**config.mk**
```make
export PLATFORM = asap7
export DESIGN_NAME = neurex_load_ctrl
export DESIGN_NICKNAME = d
export VERILOG_FILES = /design/src/rtl/neurex_load_ctrl.sv
export SDC_FILE = /design/constraint.sdc
export NUM_CORES = 2
export LEC_CHECK = 0
export ABC_AREA = 1
export BUFFER_PORTS_ARGS = -buffer_cell BUFx4_ASAP7_75t_R
export CAP_MARGIN = 25
export CORE_MARGIN = 1.5
export CORE_UTILIZATION = 45
export CORNER = WC
export CTS_CLUSTER_DIAMETER = 40
export DETAILED_ROUTE_END_ITERATION = 8
export SYNTH_ARGS = -nofsm -noshare
export SYNTH_HDL_FRONTEND = slang
export SYNTH_SLANG_ARGS = --single-unit
```
**constraint.sdc**
```tcl
# times in ps, capacitances in fF
create_clock -name clk -period 1850 [get_ports clk]
set_input_delay 277.5 -clock clk [delete_from_list [all_inputs] [get_ports clk]]
set_output_delay 277.5 -clock clk [all_outputs]
set_load 1 [all_outputs]
```
**src/rtl/neurex_load_ctrl.sv**
```systemverilog
// neurex_load_ctrl: operand load sequencer for the NEUREX systolic array.
// Accepts a GEMM job (num_in x num_common x num_out) and streams the input
// and weight buffers out as two independent address streams, four operands
// per beat. Once both streams have drained, the controller waits for the
// array pipeline to empty and then pulses done.
// Optional feature: define NEUREX_LOAD_CTRL_PERF_EN to add the stall_cnt
// performance counter output.
module neurex_load_ctrl #(
  parameter int SYS_ROW    = 4,
  parameter int SYS_COL    = 4,
  parameter int DATA_WIDTH = 16,
  parameter int ADDR_WIDTH = 16,
  parameter int IN_BASE    = 0,
  parameter int W_BASE     = 0
) (
  input  logic                  clk,
  input  logic                  rstn,
  input  logic                  start,
  input  logic                  abort,
  input  logic [DATA_WIDTH-1:0] num_in,
  input  logic [DATA_WIDTH-1:0] num_common,
  input  logic [DATA_WIDTH-1:0] num_out,
  output logic                  in_en,
  input  logic                  in_rdy,
  output logic [ADDR_WIDTH-1:0] in_addr,
  output logic                  w_en,
  input  logic                  w_rdy,
  output logic [ADDR_WIDTH-1:0] w_addr,
  output logic                  busy,
  output logic                  done,
  output logic                  err
`ifdef NEUREX_LOAD_CTRL_PERF_EN
  ,
  output logic [31:0]           stall_cnt
`endif
);

  localparam int CW        = 2 * DATA_WIDTH;
  localparam int DRAIN_LEN = SYS_ROW + SYS_COL;
  localparam int DCW       = $clog2(DRAIN_LEN + 1);

  typedef enum logic [1:0] {IDLE, LOAD, DRAIN, DONE} state_t;

  state_t          state, state_nxt;
  logic [CW-1:0]   in_prod, w_prod, in_beats, w_beats;
  logic [CW-1:0]   in_cnt, w_cnt, in_cnt_nxt, w_cnt_nxt;
  logic [DCW-1:0]  drain_cnt;
  logic            err_r;
  logic            start_ok, zero_dim, in_xfer, w_xfer;

  // Job acceptance, beat-count arithmetic and per-stream handshakes.
  // The +3 rounding is done as a shift plus a carry bit from the low bits so
  // the full-width product can never overflow the count register.
  always_comb begin
    start_ok   = (state == IDLE) && start;
    zero_dim   = (num_in == '0) || (num_common == '0) || (num_out == '0);
    in_prod    = CW'(num_in) * CW'(num_common);
    w_prod     = CW'(num_common) * CW'(num_out);
    in_beats   = (in_prod >> 2) + CW'(|in_prod[1:0]);
    w_beats    = (w_prod >> 2) + CW'(|w_prod[1:0]);
    in_xfer    = in_en && in_rdy;
    w_xfer     = w_en && w_rdy;
    in_cnt_nxt = in_xfer ? in_cnt - CW'(1) : in_cnt;
    w_cnt_nxt  = w_xfer ? w_cnt - CW'(1) : w_cnt;
  end

  // State register.
  always_ff @(posedge clk or negedge rstn) begin
    if (!rstn) state <= IDLE;
    else       state <= state_nxt;
  end

  // Next-state logic; abort overrides every other transition outside IDLE.
  always_comb begin
    state_nxt = state;
    case (state)
      IDLE:  if (start) state_nxt = zero_dim ? DONE : LOAD;
      LOAD:  if (abort) state_nxt = IDLE;
             else if ((in_cnt_nxt == '0) && (w_cnt_nxt == '0)) state_nxt = DRAIN;
      DRAIN: if (abort) state_nxt = IDLE;
             else if (drain_cnt == DCW'(DRAIN_LEN - 1)) state_nxt = DONE;
      DONE:  state_nxt = IDLE;
      default: state_nxt = IDLE;
    endcase
  end

  // Output decode; done/err are suppressed when the DONE cycle is aborted.
  always_comb begin
    in_en = (state == LOAD) && (in_cnt != '0);
    w_en  = (state == LOAD) && (w_cnt != '0);
    busy  = (state != IDLE);
    done  = (state == DONE) && !abort;
    err   = (state == DONE) && err_r && !abort;
  end

  // Stream counters and addresses; a new job restarts both streams at base.
  always_ff @(posedge clk or negedge rstn) begin
    if (!rstn) begin
      in_cnt    <= '0;
      w_cnt     <= '0;
      in_addr   <= ADDR_WIDTH'(IN_BASE);
      w_addr    <= ADDR_WIDTH'(W_BASE);
      drain_cnt <= '0;
      err_r     <= 1'b0;
    end else if (start_ok) begin
      in_cnt    <= zero_dim ? '0 : in_beats;
      w_cnt     <= zero_dim ? '0 : w_beats;
      in_addr   <= ADDR_WIDTH'(IN_BASE);
      w_addr    <= ADDR_WIDTH'(W_BASE);
      drain_cnt <= '0;
      err_r     <= zero_dim;
    end else begin
      if (in_xfer) begin
        in_cnt  <= in_cnt_nxt;
        in_addr <= in_addr + ADDR_WIDTH'(1);
      end
      if (w_xfer) begin
        w_cnt  <= w_cnt_nxt;
        w_addr <= w_addr + ADDR_WIDTH'(1);
      end
      if (abort && (state != IDLE)) begin
        in_cnt <= '0;
        w_cnt  <= '0;
      end
      drain_cnt <= (state == DRAIN) ? drain_cnt + DCW'(1) : '0;
    end
  end

`ifdef NEUREX_LOAD_CTRL_PERF_EN
  // Saturating count of LOAD cycles where an active stream is back-pressured.
  always_ff @(posedge clk or negedge rstn) begin
    if (!rstn) begin
      stall_cnt <= '0;
    end else if (start_ok) begin
      stall_cnt <= '0;
    end else if ((state == LOAD) && ((in_en && !in_rdy) || (w_en && !w_rdy))
                 && (stall_cnt != '1)) begin
      stall_cnt <= stall_cnt + 32'd1;
    end
  end
`endif

endmodule

```
==> run metrics <==
outcome finished, final reports clean; type of element capturing the critical path flip-flop; GRT M4 Usage 1.09%; most frequent cell after synthesis INVx1; slew margin rel. 22.8%; Die Span Y approximately 31 um; RSZ-0062 raised after global routing no; clk sinks about 100; Mapped Cells 3346; fmax roughly 640 MHz; cts repair resizes 0; Nets between 3k and 4k; Die W around 31 um; Arr. time, crit path 1607 ps; share of the synthesized area in the top cell type 21.2%; critical path type in -> reg; DRT iter0 DRCs 651; yosys warns 1; pre-CTS WS 210 ps; Synth Area per Inst 0.108 um^2; Cells after DPL around 3.6k; vias 24.1k; final antenna-violating net count 0; M3 global-route usage 17.0%; Hold WC Path Type reg -> reg; sequential fraction of the synthesis area about 11%; Yosys top cell by area FAx1; Inserted Clock Buffers 9; Critical Path RT 1902 ps; largest net degree at the start of global routing 60; grt total ovfl 0; Area Growth Syn to Fin 3.06%; deepest clock path buffer count 2; Fin Setup TNS 0 ps; gp weighted congestion 0.559; MaxCap Viol Count 0; synth top area cells FAx1 21%, AND2x2 14%, XOR2x2 11%, DFFASRHQNx1 11%, INVx1 10%; Core Region 796 um^2; CP startpoint kind input pin; CP max FO 38; vias in the first global route around 23k; drt first pass iters 6; Clock Latency Late Sink a little over 80 ps; DRC errors left 0; Min Clock Period, post-route 1555 ps; CTS tree built; Setup Buffers After CTS 0; library cells used by synthesis between 40 and 50; num rows 104; H-Tree Level Count 3; layout cell share with drive strength beyond 1 a little under a third; M2 usage 22.9%; GR peak layer M2; final hold viol count 0; non-filler instance count after layout approximately 3.7k; setup violators final 0; gr usage total between 8 and 9%; initial core utilization 45.6%; CTS root buf BUFx8; die area 986 um^2; DP Wirelength roughly 5700 um; post-DR wirelength/cell around 1.9 um; Max Slew Vio Count 0; Most used DFF post-synth DFFASRHQNx1; Post-synth top cells 863 x INVx1, 596 x AND2x2, 376 x FAx1; fin crit share 84.1%; hold_buf cts 0; IO Count 91; clock skew ~7 ps; synthesized area approximately 360 um^2; slack of the critical path ~300 ps; port bufs 90; number of diodes 0; flops & latches, synth a little over 100; WL final 6950 um; worst-margin pin slew 247 ps; Worst-path clk slew 28 ps; number of vias per cell about 6.6; ys async rst share 100%; first-pass GRT wire length 11400 um
worst paths after layout:
path | from | to | slack, ps | depth (start not counted)
max reg2reg | in_cnt[17]$_DFFE_PN0P_ | state[0]$_DFFE_PN0P_ | 916 | 21
min in group asynchronous | rstn | w_cnt[31]$_DFFE_PN0P_ | 237 | 1
min reg2reg | w_addr[13]$_DFFE_PN0P_ | w_addr[13]$_DFFE_PN0P_ | 93 | 1
min | w_addr[13]$_DFFE_PN0P_ | w_addr[13]$_DFFE_PN0P_ | 93 | 1
max in group asynchronous | rstn | in_cnt[23]$_DFFE_PN0P_ | 1408 | 2
max | num_common[3] | in_cnt[28]$_DFFE_PN0P_ | 295 | 28
through the flow:
step	util [%]	hold slack (ps)	instance area (um^2)
3_3_place_gp	46.7	91.8	372
6_report	47.0	93.2	374
4_1_cts	47.0	93.5	374
5_1_grt	47.0	93.3	374
2_1_floorplan	-	87.6	367
3_5_place_dp	46.7	93.7	372
cell families (layout without fill, tap and decap cells):
group                    count (synthesis)  after routing  share of synthesized area, %
AND/OR/NAND/NOR                       1206           1206                          31.1
buffers and inverters                 1035            976                          14.0
adder cells (fa/ha/maj)                379            379                          21.3
AO/OA/AOI/OAI                          331            331                          10.0
XOR/XNOR                               291            291                          12.9
flip-flops                             103            103                          10.8
other                                    1            103                        0.0121
registers in the layout (all words and copies together) (netlist names):
name / cells
err_r: 1
w_addr: 16
w_cnt: 32
drain_cnt: 4
in_addr: 16
state: 2
in_cnt: 32
layer usage:
| layer | vias to the layer above | wire [um] |
|---|---|---|
| M1 | 8983 | - |
| M7 | - | 0 |
| M5 | 0 | 84 |
| M6 | 0 | 0 |
| M3 | 1044 | 3360 |
| M2 | 14100 | 2990 |
| M4 | 35 | 523 |
final cells by class:
cell class | instances | area, um^2
fill | 4525 | 422
multi-input combinational | 2207 | 273
sequential | 103 | 39.0
inverter | 864 | 37.8
timing repair buffer | 96 | 9.67
tap | 261 | 7.61
tie | 103 | 4.51
clock buffer | 12 | 1.90
clock inverter | 4 | 0.365
worst max-delay path: stages:
cell and delay (ps):
BUFx4 65, AND2x2 60, FAx1 81, INVx1 29
FAx1 58, INVx1 29, FAx1 86, INVx1 28
FAx1 75, INVx1 34, FAx1 66, INVx1 30
FAx1 128, XOR2x2 80, INVx1 20, OR3x1 43
OA21x2 30, OA21x2 39, OAI21x1 16, AO21x1 47
AOI21x1 31, XNOR2x2 53, AND2x2 39, AND2x2 39
NAND2x1 22, NOR3x1 28, AND2x2 37, OAI21x1 17
cells in the final DEF, fill, tap and decap left out, types with 37 or more instances in the layout:
cell type,n
AOI21x1,54
AO21x1,102
FAx1,376
OAI21x1,65
NOR2x1,147
AO32x1,41
INVx1,862
NAND3x1,37
AND2x2,596
AND3x1,116
BUFx4,90
NAND2x1,190
DFFASRHQNx1,103
XOR2x2,255
TIEHIx1,103
Power is not shown: default switching activity piles up to over one toggle a cycle in this logic, so the estimate is an artifact.
